## src/rtl/mem_arb_pkg.sv

```systemverilog
// Shared types and defaults for the SRAM read-port arbiter.
package mem_arb_pkg;

    localparam int unsigned DEF_NUM_CLIENTS = 6;
    localparam int unsigned DEF_ADDR_W      = 19;
    localparam int unsigned DEF_LEN_W       = 8;
    localparam int unsigned DEF_MAX_OUT     = 4;
    localparam int unsigned PRIO_W          = 5;
    localparam int unsigned PRIO_IDX_W      = 3;
    localparam int unsigned PRIO_EN_BIT     = 4;

    typedef enum logic [2:0] {
        CL_POOL     = 3'd0,
        CL_CNN_WGT  = 3'd1,
        CL_CNN_PIC  = 3'd2,
        CL_FCC_BIAS = 3'd3,
        CL_FCC_WGT  = 3'd4,
        CL_FCC_PIC  = 3'd5
    } client_e;

    typedef enum logic [1:0] {
        IDLE  = 2'd0,
        ISSUE = 2'd1,
        DRAIN = 2'd2
    } state_e;

    // Round-robin pointer successor with wrap at n.
    function automatic int unsigned rr_next(input int unsigned idx, input int unsigned n);
        return (idx + 1 >= n) ? 0 : idx + 1;
    endfunction

endpackage

```

## src/rtl/mem_rr_picker.sv

```systemverilog
// Combinational requester selection: round-robin from a pointer, with an
// optional favoured client that wins whenever it is requesting.
module mem_rr_picker
    import mem_arb_pkg::*;
#(
    parameter int unsigned N     = DEF_NUM_CLIENTS,
    parameter int unsigned IDX_W = (N > 1) ? $clog2(N) : 1,
    parameter int unsigned FIX_W = PRIO_IDX_W
) (
    input  logic [N-1:0]     i_req,
    input  logic [IDX_W-1:0] i_rr_ptr,
    input  logic             i_fixed_en,
    input  logic [FIX_W-1:0] i_fixed_idx,
    output logic             o_found,
    output logic [IDX_W-1:0] o_winner
);

    int w_idx;

    always_comb begin
        o_found  = 1'b0;
        o_winner = '0;
        w_idx    = 0;
        // Scan offsets high-to-low so the nearest requester after the pointer is written last.
        for (int i = int'(N) - 1; i >= 0; i--) begin
            w_idx = int'(i_rr_ptr) + i;
            if (w_idx >= int'(N)) begin
                w_idx = w_idx - int'(N);
            end
            if (i_req[IDX_W'(w_idx)]) begin
                o_found  = 1'b1;
                o_winner = IDX_W'(w_idx);
            end
        end
        for (int i = 0; i < int'(N); i++) begin
            if (i_fixed_en && (i_fixed_idx == FIX_W'(i)) && i_req[IDX_W'(i)]) begin
                o_found  = 1'b1;
                o_winner = IDX_W'(i);
            end
        end
    end

endmodule

```

## src/rtl/mem_read_arbiter.sv

```systemverilog
// Shares the SRAM read port among the read clients: picks an owner, issues its
// row burst with a cap on reads in flight, and routes returns back to it.
module mem_read_arbiter
    import mem_arb_pkg::*;
#(
    parameter int unsigned NUM_CLIENTS = DEF_NUM_CLIENTS,
    parameter int unsigned ADDR_W      = DEF_ADDR_W,
    parameter int unsigned LEN_W       = DEF_LEN_W,
    parameter int unsigned MAX_OUT     = DEF_MAX_OUT
) (
    input  logic                          clk,
    input  logic                          rst,
    input  logic [NUM_CLIENTS-1:0]        client_req,
    input  logic [NUM_CLIENTS*ADDR_W-1:0] client_addr,
    input  logic [NUM_CLIENTS*LEN_W-1:0]  client_len,
    input  logic [PRIO_W-1:0]             client_priority,
    output logic [NUM_CLIENTS-1:0]        client_gnt,
    output logic [NUM_CLIENTS-1:0]        client_rvalid,
    output logic [NUM_CLIENTS-1:0]        client_last,
    output logic                          sram_read,
    output logic [ADDR_W-1:0]             sram_addr,
    input  logic                          sram_rvalid,
    output logic                          busy,
    output logic                          err
);

    localparam int unsigned IDX_W = (NUM_CLIENTS > 1) ? $clog2(NUM_CLIENTS) : 1;
    localparam int unsigned OUT_W = $clog2(MAX_OUT + 1);

    state_e                 r_state;
    state_e                 w_state_next;
    logic [IDX_W-1:0]       r_rr_ptr;
    logic [IDX_W-1:0]       r_owner;
    logic [IDX_W-1:0]       w_winner;
    logic                   w_found;
    logic [ADDR_W-1:0]      r_addr;
    logic [ADDR_W-1:0]      w_req_addr;
    logic [LEN_W-1:0]       r_len;
    logic [LEN_W-1:0]       w_req_len;
    logic [LEN_W-1:0]       r_issued;
    logic [LEN_W-1:0]       r_returned;
    logic [OUT_W-1:0]       r_outstanding;
    logic [NUM_CLIENTS-1:0] r_gnt;
    logic                   r_err;
    logic                   w_arb;
    logic                   w_issue;
    logic                   w_ret;
    logic                   w_last_issue;
    logic                   w_last_ret;
    logic                   w_unused_prio;

    assign w_unused_prio = client_priority[PRIO_IDX_W];

    mem_rr_picker #(
        .N     (NUM_CLIENTS),
        .IDX_W (IDX_W),
        .FIX_W (PRIO_IDX_W)
    ) u_picker (
        .i_req       (client_req),
        .i_rr_ptr    (r_rr_ptr),
        .i_fixed_en  (client_priority[PRIO_EN_BIT]),
        .i_fixed_idx (client_priority[PRIO_IDX_W-1:0]),
        .o_found     (w_found),
        .o_winner    (w_winner)
    );

    // Winner's start row and burst length.
    always_comb begin
        w_req_addr = '0;
        w_req_len  = '0;
        for (int i = 0; i < int'(NUM_CLIENTS); i++) begin
            if (w_winner == IDX_W'(i)) begin
                w_req_addr = client_addr[i*ADDR_W +: ADDR_W];
                w_req_len  = client_len[i*LEN_W +: LEN_W];
            end
        end
    end

    // A return only counts while something is in flight; otherwise it is an error.
    assign w_arb        = (r_state == IDLE) && w_found;
    assign w_issue      = (r_state == ISSUE) && (r_outstanding < OUT_W'(MAX_OUT));
    assign w_ret        = sram_rvalid && (r_outstanding != '0);
    assign w_last_issue = w_issue && ((r_issued + LEN_W'(1)) == r_len);
    assign w_last_ret   = w_ret && ((r_returned + LEN_W'(1)) == r_len);

    always_ff @(posedge clk or posedge rst) begin
        if (rst) begin
            r_state <= IDLE;
        end else begin
            r_state <= w_state_next;
        end
    end

    always_comb begin
        w_state_next = r_state;
        case (r_state)
            IDLE:    if (w_arb && (w_req_len != '0)) w_state_next = ISSUE;
            ISSUE:   if (w_last_issue)               w_state_next = DRAIN;
            DRAIN:   if (w_last_ret)                 w_state_next = IDLE;
            default:                                 w_state_next = IDLE;
        endcase
    end

    always_comb begin
        sram_read     = w_issue;
        sram_addr     = w_issue ? r_addr : '0;
        busy          = (r_state != IDLE);
        client_rvalid = '0;
        client_last   = '0;
        if (w_ret) begin
            client_rvalid[r_owner] = 1'b1;
        end
        if (w_last_ret) begin
            client_last[r_owner] = 1'b1;
        end
    end

    assign client_gnt = r_gnt;
    assign err        = r_err;

    always_ff @(posedge clk or posedge rst) begin
        if (rst) begin
            r_gnt         <= '0;
            r_rr_ptr      <= '0;
            r_owner       <= '0;
            r_addr        <= '0;
            r_len         <= '0;
            r_issued      <= '0;
            r_returned    <= '0;
            r_outstanding <= '0;
            r_err         <= 1'b0;
        end else begin
            r_gnt <= '0;
            if (w_arb) begin
                r_gnt      <= NUM_CLIENTS'(1) << w_winner;
                r_owner    <= w_winner;
                r_addr     <= w_req_addr;
                r_len      <= w_req_len;
                r_issued   <= '0;
                r_returned <= '0;
                r_rr_ptr   <= IDX_W'(rr_next(32'(w_winner), NUM_CLIENTS));
            end
            if (w_issue) begin
                r_issued <= r_issued + LEN_W'(1);
                r_addr   <= r_addr + ADDR_W'(1);
            end
            if (w_ret) begin
                r_returned <= r_returned + LEN_W'(1);
            end
            case ({w_issue, w_ret})
                2'b10:   r_outstanding <= r_outstanding + OUT_W'(1);
                2'b01:   r_outstanding <= r_outstanding - OUT_W'(1);
                default: r_outstanding <= r_outstanding;
            endcase
            if (sram_rvalid && (r_outstanding == '0)) begin
                r_err <= 1'b1;
            end
        end
    end

endmodule
```

## config.mk

```make
export PLATFORM = asap7
export DESIGN_NAME = mem_read_arbiter
export DESIGN_NICKNAME = d
export VERILOG_FILES = /design/src/rtl/mem_arb_pkg.sv /design/src/rtl/mem_rr_picker.sv /design/src/rtl/mem_read_arbiter.sv
export SDC_FILE = /design/constraint.sdc
export NUM_CORES = 1
export LEC_CHECK = 0
export ABC_CLOCK_PERIOD_IN_PS = 609
export BUFFER_PORTS_ARGS = -buffer_cell BUFx2_ASAP7_75t_R
export CAP_MARGIN = 20
export CORE_ASPECT_RATIO = 1.75
export CORE_UTILIZATION = 47
export CORNER = TC
export CTS_BUF_LIST = BUFx8_ASAP7_75t_R
export CTS_CLUSTER_DIAMETER = 8
export DETAILED_ROUTE_END_ITERATION = 7
export HOLD_SLACK_MARGIN = 10.0
export PLACE_DENSITY = 0.75
export SETUP_SLACK_MARGIN = 20.0
export SYNTH_ARGS = -nofsm -noshare
export SYNTH_HDL_FRONTEND = slang
export SYNTH_SLANG_ARGS = --single-unit
```

## constraint.sdc

```tcl
# times in ps, capacitances in fF
create_clock -name clk -period 609 [get_ports clk]
set_clock_uncertainty 20 [all_clocks]
set_input_delay 182.7 -clock clk [delete_from_list [all_inputs] [get_ports clk]]
set_output_delay 182.7 -clock clk [all_outputs]
set_load 10 [all_outputs]
```

; Word level (Yosys, flattened, before mapping)
; Cells that the tools add are included.
[word_totals]
output_inout_bits = 40
wordCells = 161
inputBits = 176
reg_bits = 61
[classes]
shift = 1
addsub = 17
n_reduce_logical = 27
order_cmp = 16
eq_ne = 17
mux = 73
[ops]
columns = cell, count
row1 = $mux 19, 9
row2 = $mux 8, 9
row3 = $mux 3, 17
row4 = $lt 3x5->1 const B, 6
row5 = $ge 4x3->1 const B, 6
row6 = $mux 1, 23
row7 = $add 19x1->19 const B, 1
row8 = $bmux 1 s3, 6
row9 = $mux 6, 3
row10 = $add 8x1->8 const B, 2
row11 = $eq 8x8->1, 2
row12 = $logic_and 1x1->1, 16
row13 = $sub 3x2->3 const B, 5
row14 = $eq 3x2->1 const B, 4
row15 = $logic_not 3->1, 3
row16 = $add 3x1->4 const B, 2
row17 = $add 3x2->4 const B, 2
row18 = $add 3x3->4 const B, 2
row19 = $reduce_bool 2->1, 4
row20 = $reduce_bool 8->1, 1
row21 = $eq 3x1->1 const B, 2
row22 = $eq 3x3->1 const B, 2
row23 = $mux 2, 3
row24 = $pmux 2 s3, 1
row25 = other kinds (17), 20

; Depth between registers and ports, before layout
; Gate-level depths: netlist of the first run.
[logic_depth]
ltp_word = 27
mapped_depth = 15
ltp_nobuf = 12

; Modules after synthesis
; A second synthesis of the first run with hierarchy kept.
[unflattened]
cells_unflattened = 691
hier_area_um2 = 84.141
[modules_own_cells]
columns = module, area_per_inst_um2, cells_each, n_inst
row1 = mem_read_arbiter, 71.544, 561, 1
row2 = mem_rr_picker, 12.597, 130, 1

; Worst setup path before layout of the first run
; Ideal clock, no wire load.
[synth_timing]
kind = input-to-reg
startpoint = in client_req[0]
endpoint = reg r_state[0]
t_arrival_ps = 578.4
setup_time_ps = 8.7
path_buffers = 1
path_stages = 13
path_slack_ps = 1.9
path_cell_list = NAND2x1 -> OA211x2 -> OR3x1 -> AO32x1 -> AO22x2 -> AO211x2 -> OA21x2 -> BUFx6f -> AO222x2 -> AO21x1 -> OR4x1 -> OR5x1 -> AO32x1
[synth_via]
elab_chain_cells = 24
word_cells_on_any_way = 56
cone_classes = 6 x eq/ne / 44 x mux / 6 x reduce/logical
[synth_rtl]
columns = element, line_no
row1 = "start, declared", mem_read_arbiter.sv:13  ; input logic [NUM_CLIENTS-1:0] client_req,
row2 = $bmux 1 s3, mem_rr_picker.sv:30  ; if (i_req[IDX_W'(w_idx)]) begin
row3 = $mux 1 (not written as such) (2 in series), mem_rr_picker.sv:30
row4 = $mux 3 (6 in series), mem_rr_picker.sv:30
row5 = $mux 3 (4 in series), mem_rr_picker.sv:36  ; if (i_fixed_en && (i_fixed_idx == FIX_W'(i)) && i_req[IDX_W'(i)]) begin
row6 = $logic_not 3->1, mem_read_arbiter.sv:72  ; if (w_winner == IDX_W'(i)) begin
row7 = $mux 8 (6 in series), mem_read_arbiter.sv:72
row8 = $reduce_bool 8->1, mem_read_arbiter.sv:97  ; IDLE: if (w_arb && (w_req_len != '0)) w_state_next = ISSUE;
row9 = $logic_and 1x1->1 (*), mem_read_arbiter.sv:97
row10 = $ne 2x1->1 (no source line) (*), --
row11 = $reduce_and 3->1 (no source line) (*), --
row12 = "end signal, assigned", mem_read_arbiter.sv:90  ; r_state <= w_state_next;
row13 = "end, declared", mem_read_arbiter.sv:30  ; state_e r_state;
; Mark *: on every way between the ends. The rest lies on a longest branch, timed or not. The select of a mux whose other input is x is not followed.
; A chain may end at the register's enable or synchronous reset.

; Final worst setup path of the first run
[layout_timing]
startpoint = reg r_returned[2]
endpoint = out client_last[1]
[layout_via]
elab_chain_cells = 4
[layout_rtl]
columns = element, line_no
row1 = "start, declared", mem_read_arbiter.sv:41  ; logic [LEN_W-1:0] r_returned;
row2 = "start signal, assigned", mem_read_arbiter.sv:148  ; r_returned <= r_returned + LEN_W'(1);
row3 = $add 8x1->8, mem_read_arbiter.sv:84  ; assign w_last_ret = w_ret && ((r_returned + LEN_W'(1)) == r_len);
row4 = $eq 8x8->1, mem_read_arbiter.sv:84
row5 = $logic_and 1x1->1, mem_read_arbiter.sv:84
row6 = $mux 6, mem_read_arbiter.sv:113  ; if (w_last_ret) begin
row7 = "end, declared", mem_read_arbiter.sv:19  ; output logic [NUM_CLIENTS-1:0] client_last,
; Every way passes these cells.

==> impl_metrics.env, run 1 <==
export IMPL_status="complete, no violations"
export IMPL_hold_path_class="flop to flop"
export IMPL_numCtsBuffers=9
export IMPL_worstPathArrival_ps=386
export IMPL_dp_slack_ps=-34.34
export IMPL_wl_per_cell_um=2.174
export IMPL_start_util_pct=47.79
export IMPL_port_buffers=214
export IMPL_min_path_cells=1
export IMPL_synth_cell_area_um2=84.24
export IMPL_ys_types=37
export IMPL_grt_max_degree=41
export IMPL_die_h_um=19.71
export IMPL_cp_max_fo=7
export IMPL_p_clk_share_pct=7.0
export IMPL_finalPower_w=0.001503
export IMPL_multiInputGateArea_um2=55.56
export IMPL_routed_wl_mm=2.504
export IMPL_max_freq_mhz=1698
export IMPL_drive_gt1_share_pct=49.02
export IMPL_startpoint="r_returned[2]"
export IMPL_ant_nets=0
export IMPL_critPathTopFamily="simple AND/OR/NAND/NOR gates"
export IMPL_cp_start_kind="flop"
export IMPL_hpwl_mm=2.051
export IMPL_floorplan_rows=65
export IMPL_first_iter_violations=177
export IMPL_cp_slowest_stage_delay_ps=62
export IMPL_regToRegSetupSlack_ps=41
export IMPL_power_density_nw_per_um2=13060
export IMPL_core_um2=176.3
export IMPL_hold_violations=0
export IMPL_clk_pin_slew_ps=15
export IMPL_worstRegToRegCells=15
export IMPL_worstPathRequired_ps=406
export IMPL_holdBufCountCts=0
export IMPL_rsz0062_at_grt="true"
export IMPL_path_cells="OR3x1, OR2x2, OR3x2, XNOR2x2, AO21x1, AO21x1, AND3x4, AND4x1, BUFx6f"
export IMPL_cts_tree="built"
export IMPL_crit_buf_inv=1
export IMPL_dp_cells=1121
export IMPL_power_leakage_nw=95.86
export IMPL_switching_share_pct=44.58
export IMPL_tightest_slew_ps=178.7
export IMPL_via_per_inst=7.240
export IMPL_grt_use_total_pct=12.46
export IMPL_dieWidth_um=12.12
export IMPL_synthCells=685
export IMPL_final_common_cell="BUFx2"
export IMPL_p_int_w=0.0008326
export IMPL_syn_to_final_growth_pct=36.62
export IMPL_nets=1193
export IMPL_final_cell_mix="BUFx2, AO21x1, BUFx3"
export IMPL_synth_warnings=1
export IMPL_place_congestion=0.6168
export IMPL_reg2reg_from="r_rr_ptr[0]"
export IMPL_min_to="r_addr[18]"
export IMPL_synth_main_ff_cell="DFFASRHQNx1"
export IMPL_grt_overflow_total=0
export IMPL_ys_async_sr_fraction_pct=100.0
export IMPL_min_from="r_addr[18]"
export IMPL_htree_levels=3
export IMPL_cts_sinks=61
export IMPL_finalCritPeriodShare_pct=96.70
export IMPL_cts_root_buf="BUFx8"
export IMPL_ys_ff_latch=61
export IMPL_grt_pass1_vias=7946
export IMPL_ys_seq_area_share_pct=27.45
export IMPL_grt_pass1_wl_mm=3.842
export IMPL_seq_power_share_pct=14.1
export IMPL_clockBufferDepth=2
export IMPL_irDropWorstVdd_mv=5.501
export IMPL_n_fill_cell=1022
export IMPL_max_cap_violations=0
export IMPL_p_sw_w=0.0006699
export IMPL_die_area_um2=238.9
export IMPL_syn_area_per_cell_um2=0.1230
export IMPL_crit_type="flop to output pin"
export IMPL_clk_latency_ps=54
export IMPL_num_vias=8341
export IMPL_insertedDiodeCount=0
export IMPL_worst_setup_path_end_kind="output pin"
export IMPL_maxSlewHeadroom_pct=44.16
export IMPL_slew_viol_final=0
export IMPL_r2r_end="r_state[0]"
export IMPL_setup_viol=0
export IMPL_critPathSlowestCell="DFFASRHQNx1"
export IMPL_fin_crit_ps=588.9
export IMPL_dr_pass1_iters=4
export IMPL_combPwrFrac_pct=78.9
export IMPL_crit_top_cell="AO21x1"
export IMPL_io_pins=216
export IMPL_stdcell_count=1152
export IMPL_setup_slack_ps=20.09
export IMPL_drcViolationCount=0
export IMPL_register_area_um2=23.12
==> cell families (layout without fill, tap and decap cells) <==
group                  count (synthesis)  count (layout)  share of synthesized area [%]
AND/OR/NAND/NOR                      257             257                          27.33
AO/OA/AOI/OAI                        242             242                          33.68
buffers and inverters                101             378                          7.113
flip-flops                            61              61                          27.45
XOR/XNOR                              23              23                          4.379
other                                  1              61                        0.05192
==> repair_timing <==
action / in CTS / in global routing
setup endpoints to repair: 7 / 9
resized for setup: 13 / 27
setup buffers: 6 / 9
pin swaps: 3 / 23
==> synth_stat cells (all sizes together) (2+ instances only) <==
| master | number | area (µm²) |
|---|---|---|
| AND2 | 54 | 4.724 |
| AO31 | 2 | 0.4666 |
| BUF | 45 | 3.528 |
| XOR2 | 8 | 1.283 |
| OR2 | 17 | 1.487 |
| AO22 | 12 | 1.589 |
| NAND2 | 33 | 2.887 |
| DFFASRHQN | 61 | 23.12 |
| NAND3 | 2 | 0.3208 |
| XNOR2 | 15 | 2.406 |
| INV | 56 | 2.464 |
| AOI211 | 3 | 0.5249 |
| OR3 | 57 | 4.986 |
| AND4 | 9 | 0.9185 |
| AO211 | 4 | 0.9331 |
| OA21 | 33 | 3.368 |
| AOI21 | 9 | 1.050 |
| AO21 | 83 | 7.261 |
| AO32 | 23 | 2.683 |
| AND3 | 50 | 4.374 |
| OAI21 | 18 | 2.100 |
| OR4 | 12 | 1.225 |
| AOI22 | 5 | 0.7290 |
| AO221 | 10 | 1.458 |
| OA211 | 13 | 1.516 |
| NOR2 | 20 | 1.750 |
| AND5 | 2 | 0.2333 |
| AO222 | 24 | 4.199 |
==> state kept, by name, summed over array words and instances (netlist names) <==
signal,flops
client_gnt,6
r_issued,8
err,1
r_addr,19
r_rr_ptr,3
r_state,2
r_owner,3
r_outstanding,3
r_len,8
r_returned,8
==> worst register-to-register path, stage delays in order, from the launching register on <==
cell and delay [ps]:
DFFASRHQNx1 63, BUFx6f 32, OR3x1 38, OAI21x1 19, OR4x1 47, NAND3x1 28, AOI221x1 32, BUFx3 27
AO211x2 23, BUFx3 24, AND2x2 27, AO222x2 41, AO21x1 26, OR4x1 36, OR5x1 48, AO32x1 32
==> routing by layer <==
layer / vias to the layer above / routed length (µm) / track usage [%]
M1: 3142 / - / -
M2: 4464 / 703 / 22.42
M3: 600 / 1351 / 28.04
M4: 135 / 294 / 4.587
M5: 0 / 156 / 5.202
M6: 0 / 0 / 0
M7: - / 0 / 0
==> stage by stage <==
| step | hold slack (ps) | setup TNS [ps] | area (µm²) | utilization [%] |
|---|---|---|---|---|
| 2_1_floorplan | 39.45 | 0 | 86.98 | - |
| 3_3_place_gp | 41.45 | -283.9 | 110.2 | 62.54 |
| 3_5_place_dp | 42.52 | -330.6 | 110.2 | 62.54 |
| 4_1_cts | 42.19 | 0 | 113.2 | 64.23 |
| 5_1_grt | 45.79 | 0 | 115.1 | 65.29 |
| 6_report | 42.43 | 0 | 115.1 | 65.29 |
==> power groups by stage <==
stage | Sequential (W) | Combinational (W) | Clock, W
2_1_floorplan | 0.000204 | 0.000886 | 0
3_3_place_gp | 0.000215 | 0.00112 | 0
3_5_place_dp | 0.000216 | 0.00113 | 0
4_1_cts | 0.000214 | 0.00115 | 0.000104
5_1_grt | 0.000215 | 0.00123 | 0.000108
6_report | 0.000212 | 0.00119 | 0.000105
==> worst max-delay path by stage <==
stage | to | depth (start not counted)
final | client_last[1] | 9
after detailed placement | r_state[0] | 14
after floorplan | r_state[0] | 13
after global routing | client_last[1] | 9
after CTS | client_last[0] | 9
after global placement | r_state[0] | 14
==> area by class of cell <==
| class | count | area share [%] |
|---|---|---|
| sequential | 61 | 20.09 |
| clock buffer | 10 | 1.520 |
| clock inverter | 6 | 0.3167 |
| inverter | 56 | 2.179 |
| tap | 130 | 3.294 |
| timing repair buffer | 306 | 22.00 |
| tie | 61 | 2.318 |
| multi-input combinational | 522 | 48.28 |
Note: power is estimated with default switching activity, not from simulation.
==> run 2, diff against run 1 <==
--- a/config.mk
+++ b/config.mk
@@ -5,7 +5,7 @@
 export SDC_FILE = /design/constraint.sdc
 export NUM_CORES = 1
 export LEC_CHECK = 0
-export ABC_CLOCK_PERIOD_IN_PS = 609
+export ABC_CLOCK_PERIOD_IN_PS = 620
 export BUFFER_PORTS_ARGS = -buffer_cell BUFx2_ASAP7_75t_R
 export CAP_MARGIN = 20
 export CORE_ASPECT_RATIO = 1.75
@@ -15,7 +15,7 @@
 export CTS_CLUSTER_DIAMETER = 8
 export DETAILED_ROUTE_END_ITERATION = 7
 export HOLD_SLACK_MARGIN = 10.0
-export PLACE_DENSITY = 0.75
+export PLACE_DENSITY = 0.72
 export SETUP_SLACK_MARGIN = 20.0
 export SYNTH_ARGS = -nofsm -noshare
 export SYNTH_HDL_FRONTEND = slang
==> constraint.sdc (replaced) <==
# times in ps, capacitances in fF
create_clock -name clk -period 620 [get_ports clk]
set_clock_uncertainty 20 [all_clocks]
set_input_delay 186 -clock clk [delete_from_list [all_inputs] [get_ports clk]]
set_output_delay 186 -clock clk [all_outputs]
set_load 10 [all_outputs]
==> run 2 against run 1 <==
Clock power is essentially flat. Combinational power is 7% lower. Register-to-register slack worse by 7 ps. Flip-flop and latch count did not move. Count of clock-buffer cells in the layout stayed put. Critical path type unchanged. Largest cell class unchanged. Highest routed layer unchanged.
==> impl_metrics.env, run 2 (synthesis gave the netlist of run 1 again) <==
export IMPL_htree_levels=3
export IMPL_start_util_pct=47.79
export IMPL_dr_pass1_iters=4
export IMPL_cp_start_kind="flop"
export IMPL_crit_buf_inv=1
export IMPL_cts_tree="built"
export IMPL_setup_viol=0
export IMPL_maxSlewHeadroom_pct=40.55
export IMPL_insertedDiodeCount=0
export IMPL_worstPathArrival_ps=387
export IMPL_cts_root_buf="BUFx8"
export IMPL_finalPower_w=0.001420
export IMPL_final_cell_mix="BUFx2, AO21x1, BUFx3"
export IMPL_cp_max_fo=7
export IMPL_critPathTopFamily="simple AND/OR/NAND/NOR gates"
export IMPL_power_leakage_nw=90.50
export IMPL_fin_crit_ps=593.3
export IMPL_finish_utilization_pct=63.41
export IMPL_final_cell_area_um2=111.8
export IMPL_clk_latency_ps=54
export IMPL_grt_pass1_wl_mm=3.852
export IMPL_grt_overflow_total=0
export IMPL_power_density_nw_per_um2=12710
export IMPL_crit_top_cell="AO21x1"
export IMPL_io_pins=216
export IMPL_hpwl_mm=2.057
export IMPL_grt_max_degree=41
export IMPL_syn_to_final_growth_pct=32.68
export IMPL_cts_sinks=61
export IMPL_drcViolationCount=0
export IMPL_slew_viol_final=0
export IMPL_clk_pin_slew_ps=14
export IMPL_numCtsBuffers=9
export IMPL_tightest_slew_ps=190.2
export IMPL_core_um2=176.3
export IMPL_rsz0062_at_grt="true"
export IMPL_largest_register="r_addr"
export IMPL_clockBufferDepth=2
export IMPL_crit_type="flop to output pin"
export IMPL_floorplan_rows=65
export IMPL_max_freq_mhz=1686
export IMPL_hold_path_class="flop to flop"
export IMPL_dieWidth_um=12.12
export IMPL_grt_pass1_vias=7801
export IMPL_grt_use_total_pct=12.68
export IMPL_die_h_um=19.71
export IMPL_worst_setup_path_end_kind="output pin"
export IMPL_wl_per_cell_um=2.237
export IMPL_status="complete, no violations"
export IMPL_hold_violations=0
export IMPL_path_cells="OR3x1, OR2x2, OR3x2, XNOR2x2, AO21x1, AO21x1, AND3x4, AND4x1, BUFx6f"
export IMPL_max_cap_violations=0
export IMPL_via_per_inst=7.241
export IMPL_worstPathRequired_ps=414
export IMPL_ant_nets=0
export IMPL_die_area_um2=238.9
export IMPL_final_common_cell="BUFx2"
export IMPL_port_buffers=214
export IMPL_first_iter_violations=245
export IMPL_critPathSlowestCell="DFFASRHQNx1"
export IMPL_drive_gt1_share_pct=47.44
export IMPL_routed_wl_mm=2.521
export IMPL_finalCritPeriodShare_pct=95.69
export IMPL_cp_slowest_stage_delay_ps=61
export IMPL_n_fill_cell=1081
export IMPL_place_congestion=0.5965
export IMPL_irDropWorstVdd_mv=4.198
export IMPL_num_vias=8161
export IMPL_postPlaceCellArea_um2=108.9
export IMPL_largest_reg_flops=19
export IMPL_nets=1168
-- run 2: cell count changes in the layout (fill, tap and decap cells not counted) --
cell     change
INVx5        +1
INVx2        -1
INVx3        -1
INVx1        +2
BUFx12f      -2
AND2x2       +3
BUFx3       -18
BUFx2        +4
BUFx6f       -7
BUFx4f       -2
INVx4        -1
AND2x4       -3
NAND2x2      -1
NAND2x1      +1
-- run 2: cell type report --
type,instances,area (µm²),area share [%]
flip-flops and latches,61,23.12,20.69
well taps,130,3.791,3.392
clock inverters,6,0.3645,0.3261
clock buffers,10,1.750,1.565
repair buffers,281,22.26,19.92
multi-input cells,522,55.33,49.50
tie cells,61,2.668,2.387
inverters,56,2.479,2.218
-- run 2: metrics by stage --
step	setup TNS, ps	instances	worst slack, ps	hold slack, ps
finish	0	1127	26.70	42.29
global route	0	1127	17.10	45.31
CTS	0	1125	24.35	42.36
detailed placement	-225.4	1106	-27.51	42.40
global placement	-211.2	1106	-27.21	41.42
floorplan	0	745	19.57	39.45
-- run 2: path summary, 6_finish.rpt --
kind	slack, ps	cells after the start	from	end
min in group asynchronous	149	2	rst	r_issued[7]
max in group asynchronous	306	3	rst	client_gnt[4]
max	27	9	r_returned[1]	client_last[1]
max reg2reg	34	12	r_rr_ptr[0]	r_state[0]
min	42	1	r_addr[18]	r_addr[18]
min reg2reg	42	1	r_addr[18]	r_addr[18]
-- run 2: repair_timing --
action                                  in CTS  in global routing
gates resized for setup                     13                  1
endpoints found under the setup margin       6                  7
pin swaps                                    2                  5
setup buffers                                3                  2
hold buffers                                 0                  0
hold endpoints to repair                     0                  0
-- run 2: layer usage --
layer,vias to the layer above,routed length (µm),global-route usage (%)
M7,-,0,0
M6,0,0,0
M5,0,139,4.999
M4,127,293,4.769
M3,565,1367,28.78
M2,4377,721,22.67
M1,3092,-,-
-- run 2: power breakdown --
| group | switching (W) | internal [W] | leakage (nW) | total, W |
|---|---|---|---|---|
| clock | 0.0000456 | 0.0000572 | 2.72 | 0.000103 |
| combinational | 0.000548 | 0.000559 | 77.7 | 0.00111 |
| sequential | 0.0000539 | 0.000156 | 10.1 | 0.000210 |
==> run 3, diff against run 2 <==
--- a/config.mk
+++ b/config.mk
@@ -16,6 +16,7 @@
 export DETAILED_ROUTE_END_ITERATION = 7
 export HOLD_SLACK_MARGIN = 10.0
 export PLACE_DENSITY = 0.72
+export REMOVE_ABC_BUFFERS = 1
 export SETUP_SLACK_MARGIN = 20.0
 export SYNTH_ARGS = -nofsm -noshare
 export SYNTH_HDL_FRONTEND = slang
==> run 3 against run 2 <==
Register-to-register slack better by 14 ps. Utilization is 0.31 points higher. Fmax down 0.48%. Combinational power is essentially flat. Flip-flop and latch count unchanged. Global-route usage shrank 0.12 points. Critical path depth up 4. Critical endpoint is now r_state[0]. Largest cell class unchanged. Largest power group unchanged. Highest routed layer unchanged.
==> impl_metrics.env, run 3 (synthesis gave the netlist of run 1 again) <==
export IMPL_largest_reg_flops=19
export IMPL_max_cap_violations=0
export IMPL_drive_gt1_share_pct=47.86
export IMPL_hold_path_class="flop to flop"
export IMPL_grt_use_m2_pct=24.50
export IMPL_hpwl_mm=2.040
export IMPL_grt_pass1_wl_mm=3.862
export IMPL_wl_per_cell_um=2.225
export IMPL_finalCritPeriodShare_pct=96.16
export IMPL_place_congestion=0.6013
export IMPL_cp_start_kind="primary input"
export IMPL_grt_use_total_pct=12.56
export IMPL_maxSlewHeadroom_pct=39.25
export IMPL_use_m4_pct=4.074
export IMPL_setup_slack_ps=23.84
export IMPL_postPlaceCellArea_um2=108.8
export IMPL_first_iter_violations=197
export IMPL_cts_sinks=61
export IMPL_ant_nets=0
export IMPL_die_h_um=19.71
export IMPL_worst_setup_path_end_kind="flop"
export IMPL_slew_viol_final=0
export IMPL_crit_type="primary input to flop"
export IMPL_syn_to_final_growth_pct=33.33
export IMPL_grt_overflow_total=0
export IMPL_cp_max_fo=7
export IMPL_numCtsBuffers=9
export IMPL_clk_pin_slew_ps=15
export IMPL_num_vias=8208
export IMPL_core_um2=176.3
export IMPL_max_freq_mhz=1677
export IMPL_final_cell_mix="BUFx2, AO21x1, BUFx3"
export IMPL_irDropWorstVdd_mv=5.788
export IMPL_worstPathRequired_ps=646
export IMPL_holdBufCountCts=0
export IMPL_setup_viol=0
export IMPL_dieWidth_um=12.12
export IMPL_via_per_inst=7.244
export IMPL_dr_pass1_iters=4
export IMPL_gr_usage_m3_pct=27.15
export IMPL_tightest_slew_ps=194.4
export IMPL_final_common_cell="BUFx2"
export IMPL_nets=1175
export IMPL_port_buffers=214
export IMPL_die_area_um2=238.9
export IMPL_clk_latency_ps=53
export IMPL_status="complete, no violations"
export IMPL_n_fill_cell=1133
export IMPL_worstPathArrival_ps=622
export IMPL_drcViolationCount=0
export IMPL_io_pins=216
export IMPL_cts_tree="built"
export IMPL_cts_root_buf="BUFx8"
export IMPL_htree_levels=3
export IMPL_insertedDiodeCount=0
export IMPL_rsz0062_at_grt="true"
export IMPL_dp_slack_ps=-34.51
export IMPL_start_util_pct=47.79
export IMPL_power_leakage_nw=91.40
export IMPL_hold_violations=0
export IMPL_fin_crit_ps=596.2
export IMPL_grt_max_degree=42
export IMPL_grt_pass1_vias=7838
export IMPL_power_density_nw_per_um2=12820
export IMPL_largest_register="r_addr"
export IMPL_final_cell_area_um2=112.3
export IMPL_routed_wl_mm=2.521
export IMPL_grt_busiest_layer="M3"
export IMPL_floorplan_rows=65
export IMPL_finish_utilization_pct=63.72
export IMPL_clockBufferDepth=2
==> run 3: area by class of cell <==
| class | count | area, µm² | area share, % |
|---|---|---|---|
| repair buffers | 288 | 22.79 | 20.29 |
| clock inverters | 4 | 0.2770 | 0.2466 |
| tie cells | 61 | 2.668 | 2.375 |
| well taps | 130 | 3.791 | 3.375 |
| multi-input cells | 522 | 55.27 | 49.21 |
| clock buffers | 11 | 1.925 | 1.713 |
| inverters | 56 | 2.479 | 2.207 |
| flip-flops and latches | 61 | 23.12 | 20.59 |
==> run 3: worst paths after layout <==
kind	startpoint	end	slack [ps]	depth (start not counted)
max in group asynchronous	rst	r_len[7]	313	3
min	r_addr[18]	r_addr[18]	45	1
min in group asynchronous	rst	r_addr[17]	151	2
max reg2reg	r_rr_ptr[0]	r_state[0]	48	13
max	client_req[0]	r_state[0]	24	13
min reg2reg	r_addr[18]	r_addr[18]	45	1
==> run 3: per-layer routing <==
| layer | wire length [µm] | vias up |
|---|---|---|
| M7 | 0 | - |
| M6 | 0 | 0 |
| M5 | 180 | 0 |
| M4 | 281 | 153 |
| M3 | 1302 | 575 |
| M2 | 757 | 4375 |
| M1 | - | 3105 |
==> run 3: critical path, stage by stage <==
cell and delay, ps:
BUFx2 16, NAND2x1 11, OA211x2 44, OR3x1 33, AO32x1 39, AO22x2 33, AO211x2 26, OA21x2 34
AO222x2 44, OR3x1 33, OR4x1 41, OR5x1 48, AO32x1 31
==> run 3: power breakdown <==
group	internal [W]	switching (W)	total [W]
logic	0.000575	0.000549	0.00112
clock network	0.0000620	0.0000456	0.000108
registers	0.000156	0.0000518	0.000208
==> run 3: through the flow <==
step	total power, W	hold slack, ps	TNS (ps)	cells
2_1_floorplan	0.001010	39.47	-1476	700
3_3_place_gp	0.001303	44.03	-236.5	1108
3_5_place_dp	0.001310	44.25	-287.0	1108
4_1_cts	0.001421	44.20	0	1128
5_1_grt	0.001489	46.03	0	1133
6_report	0.001440	44.56	0	1133
==> run 3: timing repair <==
action	4_1_cts	5_1_grt
gates resized for setup	13	3
gates cloned	0	0
pin swaps	2	7
setup buffers	5	5
endpoints found under the setup margin	6	10
